[config.mk]
export PLATFORM = asap7
export DESIGN_NAME = adc_fp_flat
export DESIGN_NICKNAME = d
export VERILOG_FILES = /design/src/rtl/adc_fp_if.sv /design/src/rtl/adc_fp.sv /design/src/flat_wrapper.sv
export SDC_FILE = /design/constraint.sdc
export NUM_CORES = 2
export LEC_CHECK = 0
export BUFFER_PORTS_ARGS = -buffer_cell BUFx2_ASAP7_75t_R
export CORE_UTILIZATION = 45
export CORNER = WC
export DETAILED_ROUTE_END_ITERATION = 10
export PLACE_DENSITY_LB_ADDON = 0.25
export SLEW_MARGIN = 20
export SYNTH_ARGS = -nofsm -noshare
export SYNTH_HDL_FRONTEND = slang
export SYNTH_SLANG_ARGS = --single-unit
[constraint.sdc]
# times in ps, capacitances in fF
create_clock -name clk -period 1550 [get_ports clk]
set_input_delay 155 -clock clk [delete_from_list [all_inputs] [get_ports clk]]
set_output_delay 155 -clock clk [all_outputs]
set_load 1 [all_outputs]
[src/rtl/adc_fp_if.sv]
// Stream bundle for adc_fp: raw ADC samples in, calibrated fixed-point results out.
// master = sample source / result sink, slave = the converter.
interface adc_fp_if #(
    parameter int FP_WIDTH  = 64,
    parameter int ADC_WIDTH = 14
);
    logic signed [ADC_WIDTH-1:0] adc_code;
    logic                        adc_valid;
    logic                        adc_ready;
    logic [FP_WIDTH-1:0]         fp_out;
    logic                        fp_valid;
    logic                        fp_ready;
    logic                        sat_flag;

    modport master (
        output adc_code, adc_valid, fp_ready,
        input  adc_ready, fp_out, fp_valid, sat_flag
    );

    modport slave (
        input  adc_code, adc_valid, fp_ready,
        output adc_ready, fp_out, fp_valid, sat_flag
    );
endinterface

[src/rtl/adc_fp.sv]
// ADC receive path: optional box-car average, code-to-volts scaling, calibration
// gain and offset with saturation; four-stage pipeline that stalls as a whole.
module adc_fp #(
    parameter int FP_WIDTH  = 64,
    parameter int INT_WIDTH = 16,
    parameter int ADC_WIDTH = 14,
    parameter int AVG_LOG2  = 0
) (
    input  logic                clk,
    input  logic                rst_n,
    input  logic                clear,
    input  logic [FP_WIDTH-1:0] ADC_CAL_GAIN,
    input  logic [FP_WIDTH-1:0] ADC_CAL_OFFSET,
    adc_fp_if.slave             io
);
    localparam int AW   = ADC_WIDTH + AVG_LOG2;
    localparam int CW   = (AVG_LOG2 > 0) ? AVG_LOG2 : 1;
    localparam int FRAC = FP_WIDTH - INT_WIDTH;
    localparam int PW   = 2 * FP_WIDTH;
    // -20 V / 16384 codes, i.e. -5 * 2^(FRAC-12)
    localparam logic signed [FP_WIDTH-1:0] K_SCALE = -(FP_WIDTH'(5) << (FRAC - 12));
    localparam logic [FP_WIDTH-1:0] SAT_MAX = {1'b0, {(FP_WIDTH-1){1'b1}}};
    localparam logic [FP_WIDTH-1:0] SAT_MIN = {1'b1, {(FP_WIDTH-1){1'b0}}};

    logic                        en, accept, win_first, win_last;
    logic signed [AW-1:0]        acc_q, acc_d, acc_sum, code_ext, avg_full;
    logic [CW-1:0]               cnt_q, cnt_d;
    logic                        s1_valid_q, s1_valid_d;
    logic signed [ADC_WIDTH-1:0] s1_avg_q, s1_avg_d;
    logic                        s2_valid_q, s2_valid_d;
    logic signed [FP_WIDTH-1:0]  s2_volts_q, s2_volts_d;
    logic                        s3_valid_q, s3_valid_d;
    logic                        s3_sat_q, s3_sat_d;
    logic [FP_WIDTH-1:0]         s3_prod_q, s3_prod_d;
    logic                        fp_valid_q, fp_valid_d;
    logic                        sat_flag_q, sat_flag_d;
    logic [FP_WIDTH-1:0]         fp_out_q, fp_out_d;

    logic signed [FP_WIDTH-1:0]  avg_fp;
    logic signed [PW-1:0]        s2_full, s3_full;
    logic [INT_WIDTH:0]          s3_hi;
    logic [FP_WIDTH:0]           sum;
    logic [FP_WIDTH-1:0]         volts_c, prod_c, sum_c;
    logic                        sat3_c, sat4_c;
    logic                        unused_bits;

    assign en        = !fp_valid_q || io.fp_ready;
    assign accept    = io.adc_valid && en && !clear;
    assign win_first = (cnt_q == '0);
    assign win_last  = (AVG_LOG2 == 0) || (cnt_q == CW'((1 << AVG_LOG2) - 1));
    assign code_ext  = AW'($signed(io.adc_code));
    assign acc_sum   = win_first ? code_ext : acc_q + code_ext;
    assign avg_full  = acc_sum >>> AVG_LOG2;

    always_comb begin
        avg_fp  = FP_WIDTH'(s1_avg_q) << FRAC;
        s2_full = PW'(avg_fp) * PW'(K_SCALE);
        volts_c = s2_full[PW-1-INT_WIDTH -: FP_WIDTH];

        s3_full = PW'(s2_volts_q) * PW'($signed(ADC_CAL_GAIN));
        s3_hi   = s3_full[PW-1 -: INT_WIDTH+1];
        sat3_c  = !((&s3_hi) || !(|s3_hi));
        prod_c  = sat3_c ? (s3_full[PW-1] ? SAT_MIN : SAT_MAX)
                         : s3_full[PW-1-INT_WIDTH -: FP_WIDTH];

        sum    = {s3_prod_q[FP_WIDTH-1], s3_prod_q} + {ADC_CAL_OFFSET[FP_WIDTH-1], ADC_CAL_OFFSET};
        sat4_c = sum[FP_WIDTH] ^ sum[FP_WIDTH-1];
        sum_c  = sat4_c ? (sum[FP_WIDTH] ? SAT_MIN : SAT_MAX) : sum[FP_WIDTH-1:0];
    end

    assign unused_bits = ^{s2_full[FRAC-1:0], s2_full[PW-1 -: INT_WIDTH], s3_full[FRAC-1:0], avg_full};

    always_comb begin
        acc_d      = acc_q;
        cnt_d      = cnt_q;
        s1_valid_d = s1_valid_q;
        s1_avg_d   = s1_avg_q;
        s2_valid_d = s2_valid_q;
        s2_volts_d = s2_volts_q;
        s3_valid_d = s3_valid_q;
        s3_sat_d   = s3_sat_q;
        s3_prod_d  = s3_prod_q;
        fp_valid_d = fp_valid_q;
        sat_flag_d = sat_flag_q;
        fp_out_d   = fp_out_q;

        // clear flushes every valid even while stalled; datapath regs simply keep stale data
        if (clear) begin
            acc_d      = '0;
            cnt_d      = '0;
            s1_valid_d = 1'b0;
            s2_valid_d = 1'b0;
            s3_valid_d = 1'b0;
            fp_valid_d = 1'b0;
        end else if (en) begin
            s1_valid_d = 1'b0;
            if (accept) begin
                acc_d = acc_sum;
                if (win_last) begin
                    cnt_d      = '0;
                    s1_valid_d = 1'b1;
                    s1_avg_d   = avg_full[ADC_WIDTH-1:0];
                end else begin
                    cnt_d = cnt_q + CW'(1);
                end
            end
            s2_valid_d = s1_valid_q;
            s2_volts_d = volts_c;
            s3_valid_d = s2_valid_q;
            s3_prod_d  = prod_c;
            s3_sat_d   = sat3_c;
            fp_valid_d = s3_valid_q;
            if (s3_valid_q) begin
                fp_out_d   = sum_c;
                sat_flag_d = s3_sat_q || sat4_c;
            end
        end
    end

    always_ff @(posedge clk or negedge rst_n) begin
        if (!rst_n) begin
            acc_q      <= '0;
            cnt_q      <= '0;
            s1_valid_q <= 1'b0;
            s1_avg_q   <= '0;
            s2_valid_q <= 1'b0;
            s2_volts_q <= '0;
            s3_valid_q <= 1'b0;
            s3_sat_q   <= 1'b0;
            s3_prod_q  <= '0;
            fp_valid_q <= 1'b0;
            sat_flag_q <= 1'b0;
            fp_out_q   <= '0;
        end else begin
            acc_q      <= acc_d;
            cnt_q      <= cnt_d;
            s1_valid_q <= s1_valid_d;
            s1_avg_q   <= s1_avg_d;
            s2_valid_q <= s2_valid_d;
            s2_volts_q <= s2_volts_d;
            s3_valid_q <= s3_valid_d;
            s3_sat_q   <= s3_sat_d;
            s3_prod_q  <= s3_prod_d;
            fp_valid_q <= fp_valid_d;
            sat_flag_q <= sat_flag_d;
            fp_out_q   <= fp_out_d;
        end
    end

    assign io.adc_ready = en;
    assign io.fp_out    = fp_out_q;
    assign io.fp_valid  = fp_valid_q;
    assign io.sat_flag  = sat_flag_q;
endmodule

[src/flat_wrapper.sv]
// flat-port wrapper written by rule: the top's interface ports become plain ports
module adc_fp_flat 
#(
    parameter int FP_WIDTH  = 64,
    parameter int INT_WIDTH = 16,
    parameter int ADC_WIDTH = 14,
    parameter int AVG_LOG2  = 0
)
  (clk, rst_n, clear, ADC_CAL_GAIN, ADC_CAL_OFFSET, io_adc_code, io_adc_valid, io_fp_ready, io_adc_ready, io_fp_out, io_fp_valid, io_sat_flag);
  adc_fp_if #(.FP_WIDTH(FP_WIDTH), .ADC_WIDTH(ADC_WIDTH)) io_i ();
  input  logic clk;
  input  logic rst_n;
  input  logic clear;
  input  logic [FP_WIDTH-1:0] ADC_CAL_GAIN;
  input  logic [FP_WIDTH-1:0] ADC_CAL_OFFSET;
  input wire logic [$bits(io_i.adc_code)-1:0] io_adc_code;
  input wire logic [$bits(io_i.adc_valid)-1:0] io_adc_valid;
  input wire logic [$bits(io_i.fp_ready)-1:0] io_fp_ready;
  output wire logic [$bits(io_i.adc_ready)-1:0] io_adc_ready;
  output wire logic [$bits(io_i.fp_out)-1:0] io_fp_out;
  output wire logic [$bits(io_i.fp_valid)-1:0] io_fp_valid;
  output wire logic [$bits(io_i.sat_flag)-1:0] io_sat_flag;
  assign io_i.adc_code = io_adc_code;
  assign io_i.adc_valid = io_adc_valid;
  assign io_i.fp_ready = io_fp_ready;
  assign io_adc_ready = io_i.adc_ready;
  assign io_fp_out = io_i.fp_out;
  assign io_fp_valid = io_i.fp_valid;
  assign io_sat_flag = io_i.sat_flag;
  adc_fp #(.FP_WIDTH(FP_WIDTH), .INT_WIDTH(INT_WIDTH), .ADC_WIDTH(ADC_WIDTH), .AVG_LOG2(AVG_LOG2)) u_core (.clk(clk), .rst_n(rst_n), .clear(clear), .ADC_CAL_GAIN(ADC_CAL_GAIN), .ADC_CAL_OFFSET(ADC_CAL_OFFSET), .io(io_i));
endmodule
[asap7_excerpts/config.mk]
# From asap7/config.mk (excerpt)
# A value set with ?= is a default, which the design's own settings replace.
export DONT_USE_CELLS          = *x1p*_ASAP7* *xp*_ASAP7*
export DONT_USE_CELLS          += SDF* ICG*
export MIN_ROUTING_LAYER       ?= M2
export MIN_CLK_ROUTING_LAYER   ?= M4
export MAX_ROUTING_LAYER       ?= M7
[asap7_excerpts/tech.lef]
# From asap7/lef/asap7_tech_1x_201209.lef (excerpt)
LAYER M2
  TYPE ROUTING ;
  DIRECTION HORIZONTAL ;
  WIDTH 0.018 ;
  PITCH 0.045 0.036 ;
END M2
LAYER M3
  TYPE ROUTING ;
  DIRECTION VERTICAL ;
  PITCH 0.036 ;
  WIDTH 0.018 ;
END M3
LAYER M4
  TYPE ROUTING ;
  DIRECTION HORIZONTAL ;
  PITCH 0.048 ;
  WIDTH 0.024 ;
END M4
LAYER M5
  TYPE ROUTING ;
  DIRECTION VERTICAL ;
  PITCH 0.048 ;
  WIDTH 0.024 ;
END M5
LAYER M6
  TYPE ROUTING ;
  DIRECTION HORIZONTAL ;
  PITCH 0.064 ;
  WIDTH 0.032 ;
END M6
LAYER M7
  TYPE ROUTING ;
  DIRECTION VERTICAL ;
  PITCH 0.064 ;
  WIDTH 0.032 ;
  TYPE ROUTING ;
  DIRECTION VERTICAL ;
END M7
# From asap7/lef/asap7sc7p5t_28_R_1x_220121a.lef (excerpt)
SITE asap7sc7p5t
  CLASS CORE ;
  SIZE 0.054 BY 0.270 ;
END asap7sc7p5t
[asap7_excerpts/setRC.tcl]
# From asap7/setRC.tcl (excerpt)
# kohm/um and fF/um, for estimates until the routed wires are extracted.
set_layer_rc -layer M2 -resistance 4.62311E-02 -capacitance 1.84542E-01
set_layer_rc -layer M3 -resistance 3.63251E-02 -capacitance 1.53955E-01
set_layer_rc -layer M4 -resistance 2.03083E-02 -capacitance 1.89434E-01
set_layer_rc -layer M5 -resistance 1.93005E-02 -capacitance 1.71593E-01
set_layer_rc -layer M6 -resistance 1.18619E-02 -capacitance 1.76146E-01
set_layer_rc -layer M7 -resistance 1.25311E-02 -capacitance 1.47030E-01
set_wire_rc -signal -resistance 3.23151E-02 -capacitance 1.73323E-01
set_wire_rc -clock -resistance 5.13971E-02 -capacitance 1.44549E-01
[asap7_excerpts/cells.lib]
/* An excerpt, not the whole library; the values are those that the flow read. It holds, for a
   selection of cell families, the type with the most instances after synthesis. It also covers part
   of the worst setup path after layout. Some of that path's arcs have their delay table, with only
   the index points near the path's slews and loads. Where several tables fit an arc's edges, the
   slowest sets its delay; tables that set no delay on this path are left out. Units and nominal
   conditions, the same in each file, are given once. Everything else is left out. */
/* asap7/lib/NLDM/asap7sc7p5t_INVBUF_RVT_SS_nldm_220122.lib.gz */
library (asap7sc7p5t_INVBUF_RVT_SS_nldm_211120) {
  delay_model : table_lookup;
  capacitive_load_unit (1,ff);
  leakage_power_unit : "1pW";
  time_unit : "1ps";
  voltage_unit : "1V";
  input_threshold_pct_fall : 50;
  input_threshold_pct_rise : 50;
  nom_temperature : 100;
  nom_voltage : 0.63;
  output_threshold_pct_fall : 50;
  output_threshold_pct_rise : 50;
  slew_lower_threshold_pct_fall : 10;
  slew_lower_threshold_pct_rise : 10;
  slew_upper_threshold_pct_fall : 90;
  slew_upper_threshold_pct_rise : 90;
  operating_conditions (PVT_0P63V_100C) {
    process : 1;
    temperature : 100;
    voltage : 0.63;
  }
  lu_table_template (delay_template_7x7_x1) {
    variable_1 : input_net_transition;
    variable_2 : total_output_net_capacitance;
  }
  cell (BUFx2_ASAP7_75t_R) {
    area : 0.0729;
    leakage_power () {
      value : 1885.9;
    }
    pin (Y) {
      direction : output;
      function : "A";
      max_capacitance : 92.16;
    }
    pin (A) {
      direction : input;
      capacitance : 0.5065;
    }
  }
  cell (INVx1_ASAP7_75t_R) {
    area : 0.04374;
    leakage_power () {
      value : 707.158;
    }
    pin (Y) {
      direction : output;
      function : "!A";
      max_capacitance : 46.08;
    }
    pin (A) {
      direction : input;
      capacitance : 0.578766;
    }
  }
  cell (INVx3_ASAP7_75t_R) {
    area : 0.0729;
    pin (Y) {
      direction : output;
      function : "!A";
      max_capacitance : 92.16;
      timing () {
        related_pin : "A";
        timing_sense : negative_unate;
        timing_type : combinational;
        cell_rise (delay_template_7x7_x1) {
          index_1 ("20, 40, 80");
          index_2 ("5.76, 11.52");
          values ( \
            "22.6516, 35.0887", \
            "30.0672, 42.6919", \
            "40.5314, 56.9898" \
          );
        }
      }
    }
    pin (A) {
      direction : input;
      capacitance : 1.64217;
    }
  }
}
/* asap7/lib/NLDM/asap7sc7p5t_OA_RVT_SS_nldm_211120.lib.gz */
library (asap7sc7p5t_OA_RVT_SS_nldm_211120) {
  lu_table_template (delay_template_7x7_x1) {
    variable_1 : input_net_transition;
    variable_2 : total_output_net_capacitance;
  }
  cell (OA21x2_ASAP7_75t_R) {
    area : 0.10206;
    pin (Y) {
      direction : output;
      function : "(A1 * B) + (A2 * B)";
      max_capacitance : 92.16;
      timing () {
        related_pin : "B";
        timing_sense : positive_unate;
        timing_type : combinational;
        when : "(A1 * !A2)";
        cell_fall (delay_template_7x7_x1) {
          index_1 ("10, 20, 40");
          index_2 ("1.44, 2.88, 5.76");
          values ( \
            "26.643, 31.1295, 38.8608", \
            "30.3804, 34.8714, 42.6134", \
            "37.3183, 41.8519, 49.6834" \
          );
        }
      }
    }
    pin (A1) {
      direction : input;
      capacitance : 0.513005;
    }
    pin (A2) {
      direction : input;
      capacitance : 0.542924;
    }
    pin (B) {
      direction : input;
      capacitance : 0.531608;
    }
  }
}
/* asap7/lib/NLDM/asap7sc7p5t_SIMPLE_RVT_SS_nldm_211120.lib.gz */
library (asap7sc7p5t_SIMPLE_RVT_SS_nldm_211120) {
  lu_table_template (delay_template_7x7_x1) {
    variable_1 : input_net_transition;
    variable_2 : total_output_net_capacitance;
  }
  cell (AND2x2_ASAP7_75t_R) {
    area : 0.08748;
    leakage_power () {
      value : 2258.46;
    }
    pin (Y) {
      direction : output;
      function : "(A * B)";
      max_capacitance : 92.16;
    }
    pin (A) {
      direction : input;
      capacitance : 0.447496;
    }
    pin (B) {
      direction : input;
      capacitance : 0.490388;
    }
  }
  cell (AND3x1_ASAP7_75t_R) {
    area : 0.08748;
    pin (Y) {
      direction : output;
      function : "(A * B * C)";
      max_capacitance : 46.08;
      timing () {
        related_pin : "B";
        timing_sense : positive_unate;
        timing_type : combinational;
        cell_rise (delay_template_7x7_x1) {
          index_1 ("20, 40, 80");
          index_2 ("0.72, 1.44, 2.88");
          values ( \
            "37.3614, 43.2361, 53.491", \
            "42.0792, 47.922, 58.1606", \
            "49.7232, 55.8127, 66.2877" \
          );
        }
      }
    }
    pin (A) {
      direction : input;
      capacitance : 0.548668;
    }
    pin (B) {
      direction : input;
      capacitance : 0.511133;
    }
    pin (C) {
      direction : input;
      capacitance : 0.510343;
    }
  }
  cell (FAx1_ASAP7_75t_R) {
    area : 0.20412;
    leakage_power () {
      value : 2874.07;
    }
    pin (CON) {
      direction : output;
      function : "(!A * !B) + (!A * !CI) + (!B * !CI)";
      max_capacitance : 46.08;
    }
    pin (SN) {
      direction : output;
      function : "(A * B * !CI) + (A * !B * CI) + (!A * B * CI) + (!A * !B * !CI)";
      max_capacitance : 46.08;
      timing () {
        related_pin : "A";
        timing_sense : positive_unate;
        timing_type : combinational;
        when : "(B * !CI)";
        cell_fall (delay_template_7x7_x1) {
          index_1 ("10, 20, 40");
          index_2 ("1.44, 2.88, 5.76");
          values ( \
            "81.1696, 124.82, 211.889", \
            "84.2027, 127.957, 214.757", \
            "89.4454, 133.214, 220.498" \
          );
        }
      }
    }
    pin (A) {
      direction : input;
      capacitance : 1.68142;
    }
    pin (B) {
      direction : input;
      capacitance : 1.83977;
    }
    pin (CI) {
      direction : input;
      capacitance : 1.3961;
    }
  }
  cell (NAND2x1_ASAP7_75t_R) {
    area : 0.08748;
    leakage_power () {
      value : 1019.9;
    }
    pin (Y) {
      direction : output;
      function : "(!A) + (!B)";
      max_capacitance : 46.08;
    }
    pin (A) {
      direction : input;
      capacitance : 0.924899;
    }
    pin (B) {
      direction : input;
      capacitance : 0.924444;
    }
  }
  cell (OR4x1_ASAP7_75t_R) {
    area : 0.10206;
    pin (Y) {
      direction : output;
      function : "(A) + (B) + (C) + (D)";
      max_capacitance : 46.08;
      timing () {
        related_pin : "A";
        timing_sense : positive_unate;
        timing_type : combinational;
        cell_fall (delay_template_7x7_x1) {
          index_1 ("20, 40, 80");
          index_2 ("1.44, 2.88, 5.76");
          values ( \
            "58.6737, 68.78, 85.5284", \
            "63.5329, 73.6193, 90.342", \
            "73.7112, 83.9587, 100.724" \
          );
        }
      }
    }
    pin (A) {
      direction : input;
      capacitance : 0.553988;
    }
    pin (B) {
      direction : input;
      capacitance : 0.50988;
    }
    pin (C) {
      direction : input;
      capacitance : 0.505853;
    }
    pin (D) {
      direction : input;
      capacitance : 0.524946;
    }
  }
}
== Yosys cells after proc, flatten, opt, wreduce, memory -nomap -nowiden ==
Index checks and enable logic that the tools add are counted.
Cells by class
  multiplexer cells: 20
  shift-type cells: 0
  add/subtract/negate cells: 2
  eq/ne operators: 0
  multipliers: 2
  bitwise logic cells: 2
  div/mod/pow operators: 0
  reduce and logical (&&, ||, !) cells: 17
  magnitude comparators: 0
Operator list (number)
  two-way mux 64 bit: 4
  multiplier 18 x 64 -> 82 bit: 1
  adder 64 x 64 -> 65 bit: 1
  two-way mux 14 bit: 4
  multiplier 14 x 4 -> 18 bit, second input constant: 1
  AND reduction 17 bit: 1
  OR reduction 17 bit: 1
  adder 14 bit: 1
  two-way mux 1 bit: 12
  AND reduction 3 bit: 2
  zero test 1 bit: 4
  AND reduction 2 bit: 2
  nonzero test 2 bit: 2
  logical OR 1 bit: 3
  logical AND 1 bit: 2
  inverter 1 bit: 1
  XOR 1 bit: 1
Word-level totals
  register bits after elaboration: 181
  latch bits: 0
  ROM bits: 0
  memory bits (writable): 0
  memories: 0

== Longest topological paths before layout ==
  word-level depth: 7
  depth in mapped cells: 35

== Least setup slack after synthesis ==
OpenSTA, ideal clock, no wires.
  kind: input port to flip-flop
  start point: input port ADC_CAL_GAIN[63]
  end point: register u_core.s3_prod_q[37]
  arrival time: 1696.0 ps
  library setup time: 34.3 ps
  setup slack: -180.3 ps
  stages: 32
  required time: 1515.7 ps
  path through: BUFx2 BUFx2 BUFx2 AND2x2 FAx1 INVx1 AO21x1 AO21x1 AO221x1 AO32x1 BUFx2 FAx1 INVx1 FAx1 INVx1 FAx1 INVx1 FAx1 XOR2x2 AND2x2 AND3x1 AO21x1 AO21x1 AND4x1 NOR2x1 MAJx2 OA211x2 OA211x2 OR4x1 OAI21x1 BUFx6f AO22x2
On the way
  longest elaborated chain between the ends: 5
Ends and longest elaborated chain
  start: declaration: RTL line flat_wrapper.sv:14  | input logic [FP_WIDTH-1:0] ADC_CAL_GAIN;
  multiplier 18 x 64 -> 82 bit (*): RTL line adc_fp.sv:60  | s3_full = PW'(s2_volts_q) * PW'($signed(ADC_CAL_GAIN));
  OR reduction 17 bit: RTL line adc_fp.sv:62  | sat3_c = !((&s3_hi) || !(|s3_hi));
  zero test 1 bit: RTL line adc_fp.sv:62
  logical OR 1 bit: RTL line adc_fp.sv:62
  two-way mux 64 bit (*): RTL line adc_fp.sv:63  | prod_c = sat3_c ? (s3_full[PW-1] ? SAT_MIN : SAT_MAX)
  end signal: assignment: RTL line adc_fp.sv:143  | s3_prod_q <= s3_prod_d;
  end: declaration: RTL line adc_fp.sv:34  | logic [FP_WIDTH-1:0] s3_prod_q, s3_prod_d;
Every way passes the cells marked *; elsewhere a longest branch is shown, timed or not.
A chain may end at the register's enable or synchronous reset.

== Final worst setup path ==
  start point: register u_core.s2_volts_q[42]
  end point: register u_core.s3_prod_q[58]
On the way
  longest elaborated chain between the ends: 5
Ends and longest elaborated chain
  start: declaration: RTL line adc_fp.sv:31  | logic signed [FP_WIDTH-1:0] s2_volts_q, s2_volts_d;
  start signal: assignment: RTL line adc_fp.sv:140  | s2_volts_q <= s2_volts_d;
  multiplier 18 x 64 -> 82 bit (*): RTL line adc_fp.sv:60
  OR reduction 17 bit: RTL line adc_fp.sv:62
  zero test 1 bit: RTL line adc_fp.sv:62
  logical OR 1 bit: RTL line adc_fp.sv:62
  two-way mux 64 bit (*): RTL line adc_fp.sv:63
Marks and branches as above.

== The excerpt's cells in the synthesized netlist ==
Instances and area
  INVx1: number 1974, total area 86.343 µm²
  AND2x2: number 1303, total area 113.986 µm²
  FAx1: number 1043, total area 212.897 µm²
  BUFx2: number 300, total area 21.870 µm²
  NAND2x1: number 231, total area 20.208 µm²
  OA21x2: number 110, total area 11.227 µm²
  AND3x1: number 84, total area 7.348 µm²
  OR4x1: number 6, total area 0.612 µm²
  types not in the excerpt (33): number 1698, total area 256.244 µm²
  total: number 6749, total area 730.735 µm²

== Slew, load and delay along the final worst setup path ==
Loads are pin plus wire capacitance. Wire resistance can move a delay away from a plain table lookup.
Launch
  kind: flip-flop to flip-flop
  clock arrival at the launching flip-flop: 126.2 ps
Arc by arc
  DFFASRHQNx1: timing arc CLK to QN, edges rise to fall, wire delay to the input 0.0 ps, input transition 22.5 ps, load 2.36 fF, arc delay 105.1 ps
  INVx3: timing arc A to Y, edges fall to rise, wire delay to the input 0.2 ps, input transition 55.4 ps, load 7.03 fF, arc delay 37.0 ps
  BUFx12f: timing arc A to Y, edges rise to rise, wire delay to the input 0.4 ps, input transition 47.3 ps, load 11.85 fF, arc delay 35.5 ps
  AND2x2: timing arc A to Y, edges rise to rise, wire delay to the input 3.1 ps, input transition 25.6 ps, load 2.42 fF, arc delay 37.5 ps
  BUFx2: timing arc A to Y, edges rise to rise, wire delay to the input 0.2 ps, input transition 26.4 ps, load 1.63 fF, arc delay 32.7 ps
  INVx1: timing arc A to Y, edges rise to fall, wire delay to the input 0.1 ps, input transition 18.2 ps, load 1.92 fF, arc delay 18.8 ps
  FAx1: timing arc CI to CON, edges fall to rise, wire delay to the input 0.3 ps, input transition 23.9 ps, load 1.63 fF, arc delay 45.2 ps
  FAx1: timing arc CON to SN, edges rise to fall, wire delay to the input 0.0 ps, input transition 77.5 ps, load 0.82 fF, arc delay 32.6 ps
  BUFx3: timing arc A to Y, edges fall to fall, wire delay to the input 0.1 ps, input transition 45.9 ps, load 2.15 fF, arc delay 40.1 ps
  XNOR2x2: timing arc A to Y, edges fall to rise, wire delay to the input 0.5 ps, input transition 16.0 ps, load 0.96 fF, arc delay 44.6 ps
  XNOR2x2: timing arc B to Y, edges rise to fall, wire delay to the input 0.1 ps, input transition 18.1 ps, load 1.81 fF, arc delay 56.8 ps
  FAx1: timing arc A to SN, edges fall to fall, wire delay to the input 0.1 ps, input transition 20.8 ps, load 2.02 fF, arc delay 101.5 ps
  [... 13 more ...]
  OA21x2: timing arc B to Y, edges rise to rise, wire delay to the input 0.0 ps, input transition 13.6 ps, load 1.88 fF, arc delay 35.4 ps
  AND3x1: timing arc B to Y, edges rise to rise, wire delay to the input 0.1 ps, input transition 22.4 ps, load 0.71 fF, arc delay 37.8 ps
  INVx1: timing arc A to Y, edges rise to fall, wire delay to the input 0.1 ps, input transition 19.8 ps, load 0.63 fF, arc delay 12.7 ps
  OA21x2: timing arc B to Y, edges fall to fall, wire delay to the input 0.0 ps, input transition 11.7 ps, load 0.66 fF, arc delay 24.9 ps
  OA21x2: timing arc B to Y, edges fall to fall, wire delay to the input 0.1 ps, input transition 13.8 ps, load 0.49 fF, arc delay 25.1 ps
  OA211x2: timing arc B to Y, edges fall to fall, wire delay to the input 0.0 ps, input transition 13.2 ps, load 1.46 fF, arc delay 55.4 ps
  OR4x1: timing arc D to Y, edges fall to fall, wire delay to the input 0.2 ps, input transition 24.2 ps, load 0.63 fF, arc delay 59.6 ps
  OR4x1: timing arc A to Y, edges fall to fall, wire delay to the input 0.0 ps, input transition 21.0 ps, load 1.48 fF, arc delay 59.1 ps
  OAI21x1: timing arc B to Y, edges fall to rise, wire delay to the input 0.2 ps, input transition 30.5 ps, load 1.21 fF, arc delay 17.7 ps
  BUFx6f: timing arc A to Y, edges rise to rise, wire delay to the input 0.1 ps, input transition 30.1 ps, load 13.72 fF, arc delay 41.1 ps
  BUFx6f: timing arc A to Y, edges rise to rise, wire delay to the input 3.9 ps, input transition 42.3 ps, load 6.48 fF, arc delay 37.5 ps
  AO22x2: timing arc B1 to Y, edges rise to rise, wire delay to the input 1.2 ps, input transition 23.0 ps, load 0.67 fF, arc delay 32.1 ps
At the end point
  arrival time: 1671.4 ps
  required time: 1635.1 ps
  setup slack: -36.3 ps

==> results.rst <==
.. list-table::
   :header-rows: 1

   * - Metric
     - Value
   * - DRC marker count from the first detailed-route iteration
     - 1225
   * - Count of cells along the worst register-to-register path
     - 33
   * - # rows
     - 148
   * - Endpoints failing hold
     - 0
   * - Maximum number of pins on one net before global-route repair
     - 74
   * - Starting Density
     - 45.5%
   * - Chip height
     - 42.3 um
   * - Worst setup slack after layout
     - -36.3 ps
   * - Max-cap violations
     - 0
   * - Endpoint kind of the worst setup timing path
     - flop
   * - First-pass GRT wire length
     - 27500 um
   * - Detail Placement HPWL
     - 15400 um
   * - Non-filler cells in the finished layout
     - 7909
   * - IO Port Bufs
     - 213
   * - Routed wirelength normalized by instance count
     - 2.20 um
   * - Overall die area
     - 0.00179 mm^2
   * - Cell count after synthesis
     - 6749
   * - Slowest Stage Delay on Critical Path
     - 105 ps
   * - M3 routed WL
     - 8780 um
   * - Synth Warn #
     - 1
   * - Mean post-synth cell area
     - 0.108 um^2
   * - Number of nets still failing antenna checks after routing
     - 0
   * - Number of top-level pins
     - 214
   * - Path class of the lowest-slack min-delay path
     - in2async
   * - Number of register bits inferred by synthesis
     - 165
   * - Placed Cells incl. Taps
     - 7755
   * - Buffer levels on the longest clock path
     - 2
   * - Clk_skew
     - 14.6 ps
   * - Share of post-route cells with drive strength above 1
     - 42.6%
   * - Floorplan core area
     - 0.00161 mm^2
   * - Final routed wirelength across all metal layers
     - 17400 um
   * - Number of hold-repair buffers added at the cts stage
     - 0
   * - Max-slew headroom
     - 26.3%
   * - Distinct cell type count after synthesis
     - 41
   * - Layout area overhead
     - 11.3%
   * - Unrepaired setup endpoints after global routing
     - true
   * - Launching point of the worst reg2reg path
     - u_core.s2_volts_q[42]
   * - Via count of the first global-routing pass
     - 51.0k
   * - Slowest stage cell, crit path
     - DFFASRHQNx1
   * - Number of pins exceeding their max-slew limit in the final report
     - 0
   * - Critical-path maximum fanout
     - 11
   * - Width of the die
     - 42.3 um
   * - Portion of the clock cycle consumed by the worst path in the final layout
     - 102%
   * - Capturing point of the worst reg2reg path
     - u_core.s3_prod_q[58]
   * - Sinks on Clock Net
     - 165
   * - Result of the run
     - finished, violations left
   * - Clock latency on the worst-skew pair
     - 127 ps
   * - CP Launch Type
     - flop
   * - First-pass iteration count of the detailed router
     - 4
   * - Most common cell type on the critical path
     - OA21x2
   * - CTS tree
     - built
   * - DRC violation count after routing
     - 0
   * - Share of synthesized area occupied by flip-flops and latches
     - 8.56%
   * - WP data required
     - 1635 ps
   * - Sum of routed wire segments on M2
     - 6350 um
   * - Pin slew with the least headroom to its limit
     - 236 ps
   * - Cell area after technology mapping
     - 731 um^2
   * - Worst reg-to-reg setup slack
     - -36 ps
   * - Critical Path Source
     - u_core.s2_volts_q[42]
   * - Max Clk Rate
     - 630 MHz
   * - Average vias per placed instance
     - 6.73
   * - Vias after detailed routing
     - 53.2k
   * - Number of clock buffers inserted by TritonCTS
     - 17
   * - Clock edge transition at the registers on the reported setup and hold paths
     - 22 ps
   * - Violations in the final reports
     - negative setup slack
   * - Critical path destination
     - u_core.s3_prod_q[58]
   * - Proportion of synthesized flip-flops having asynchronous set or reset
     - 100%
   * - Min Tclk post-route
     - 1586 ps
   * - Global router's overall resource usage
     - 12.0%
   * - Setup-violating endpoint count in the final report
     - 63
   * - Filler Cells Inserted
     - 8807
   * - Clock H-tree levels
     - 4
   * - Routability congestion estimate
     - 0.627
   * - Length of routed M4 wiring
     - 1950 um
   * - Remaining global-route overflow
     - 0
   * - Number of diodes
     - 0
   * - Path type of the worst setup path
     - reg2reg
   * - Cell at the root of the clock tree
     - BUFx8
   * - Synth Flop Type
     - DFFASRHQNx1
   * - Final nets
     - 8715
   * - CP Data Arrival Time
     - 1671 ps
-- placed cells by master (no fill, tap or decap), drive strengths merged, types with 11 or more instances in the layout --
cell type  instances
BUF              923
AND3              84
AOI21             38
AO22              73
AND2            1304
AO21             208
TIEHI            165
AO221             18
INV             1984
FA              1043
AND4              15
AOI221            54
MAJ              150
OR2              104
NOR2             204
AOI211            11
DFFASRHQN        165
NAND2            231
OR3               40
XOR2             208
OAI21             58
XNOR2            233
OA21             110
OA211             67
-- synth_stat cells (6+ instances only) --
master,n,share of area (%)
OR3x1,40,0.48
AND2x2,1303,16
OA211x2,67,1.1
AND3x1,84,1.0
BUFx2,300,3.0
NOR2x1,204,2.4
BUFx6f,8,0.16
AO22x2,59,1.2
OR4x1,6,0.084
OA21x2,110,1.5
MAJx2,150,2.7
AO22x1,14,0.25
AOI21x1,38,0.61
OAI21x1,58,0.93
AO221x1,18,0.36
AND4x1,14,0.20
AOI211x1,11,0.26
AOI221x1,54,1.5
XOR2x2,208,4.6
FAx1,1043,29
DFFASRHQNx1,165,8.6
INVx1,1974,12
XNOR2x2,230,5.0
AO32x1,7,0.11
OA222x2,7,0.17
NAND2x1,231,2.8
AO21x1,208,2.5
OR2x2,104,1.2
-- worst min-delay path by stage --
| stage | start | end | slack, ps | cells after the start |
|---|---|---|---|---|
| after floorplan | u_core.io.fp_out[63] | u_core.io.fp_out[63] | 80 | 1 |
| after global placement | u_core.io.fp_out[48] | u_core.io.fp_out[48] | 84 | 1 |
| after detailed placement | u_core.io.fp_out[58] | u_core.io.fp_out[58] | 84 | 1 |
| after CTS | rst_n | u_core.io.fp_out[38] | 44 | 1 |
| after global routing | rst_n | u_core.io.fp_out[34] | 42 | 1 |
| final | rst_n | u_core.io.fp_out[34] | 41 | 1 |
-- critical path: cells and delay by family, from the launching register on --
kind            cells  cell delay (ps)
buf+inv            11              354
compound gates      9              291
fa+ha+maj           5              404
simple gates        5              223
flops               1              105
xor+xnor            3              155
-- through the flow --
stage | util, % | setup TNS, ps | setup WS, ps | hold slack (ps) | area [um^2]
floorplan | - | -5148 | -83.6 | 80.2 | 739
global placement | 49.2 | -3209 | -57.9 | 83.6 | 791
detailed placement | 49.2 | -4227 | -74.5 | 84.2 | 791
CTS | 50.3 | -388 | -9.95 | 44.0 | 808
global route | 50.6 | -4933 | -82.2 | 42.5 | 813
finish | 50.6 | -1911 | -36.3 | 41.2 | 813
-- state kept, by name, summed over array words and instances, names as in the netlist --
| name | count |
|---|---|
| u_core.io.fp_out | 64 |
| u_core.s3_prod_q | 64 |
| u_core.s2_volts_q | 17 |
| u_core.s1_avg_q | 14 |
| u_core.io.fp_valid | 1 |
| u_core.io.sat_flag | 1 |
| u_core.s1_valid_q | 1 |
| u_core.s2_valid_q | 1 |
| u_core.s3_sat_q | 1 |
| u_core.s3_valid_q | 1 |
-- kinds of logic after synthesis --
logic type      synth area share [%]
compound gates                  10.8
xor+xnor                        9.68
buf+inv                         15.0
other cells                  0.00599
flops                           8.56
simple gates                    24.1
fa+ha+maj                       31.8
-- final cells by class --
class,instances,area (um^2),area share [%]
clock buffer,22,6.07,0.746
clock inverter,10,1.25,0.154
inverter,1975,86.8,10.7
multi-input combinational,4300,560,68.8
sequential,165,62.5,7.69
tap,371,10.8,1.33
tie,165,7.22,0.888
timing repair buffer,901,78.7,9.68
-- layer usage --
layer	part of all wire, %	track usage, %	up-vias
M1	-	-	18600
M2	37	29.2	31100
M3	51	24.8	3299
M4	11	2.61	202
M5	1.8	1.58	0
M6	0	0	0
M7	0	0	-
-- repair_timing --
action | CTS | global route
setup endpoints to repair | 64 | 64
cloned | 6 | 0
resized for setup | 57 | 42
setup buffers | 87 | 28
pin swaps | 97 | 126
Power is left out: the tool's default activity adds up to more than one toggle a clock period on the data nets, which glitch-free logic cannot reach.
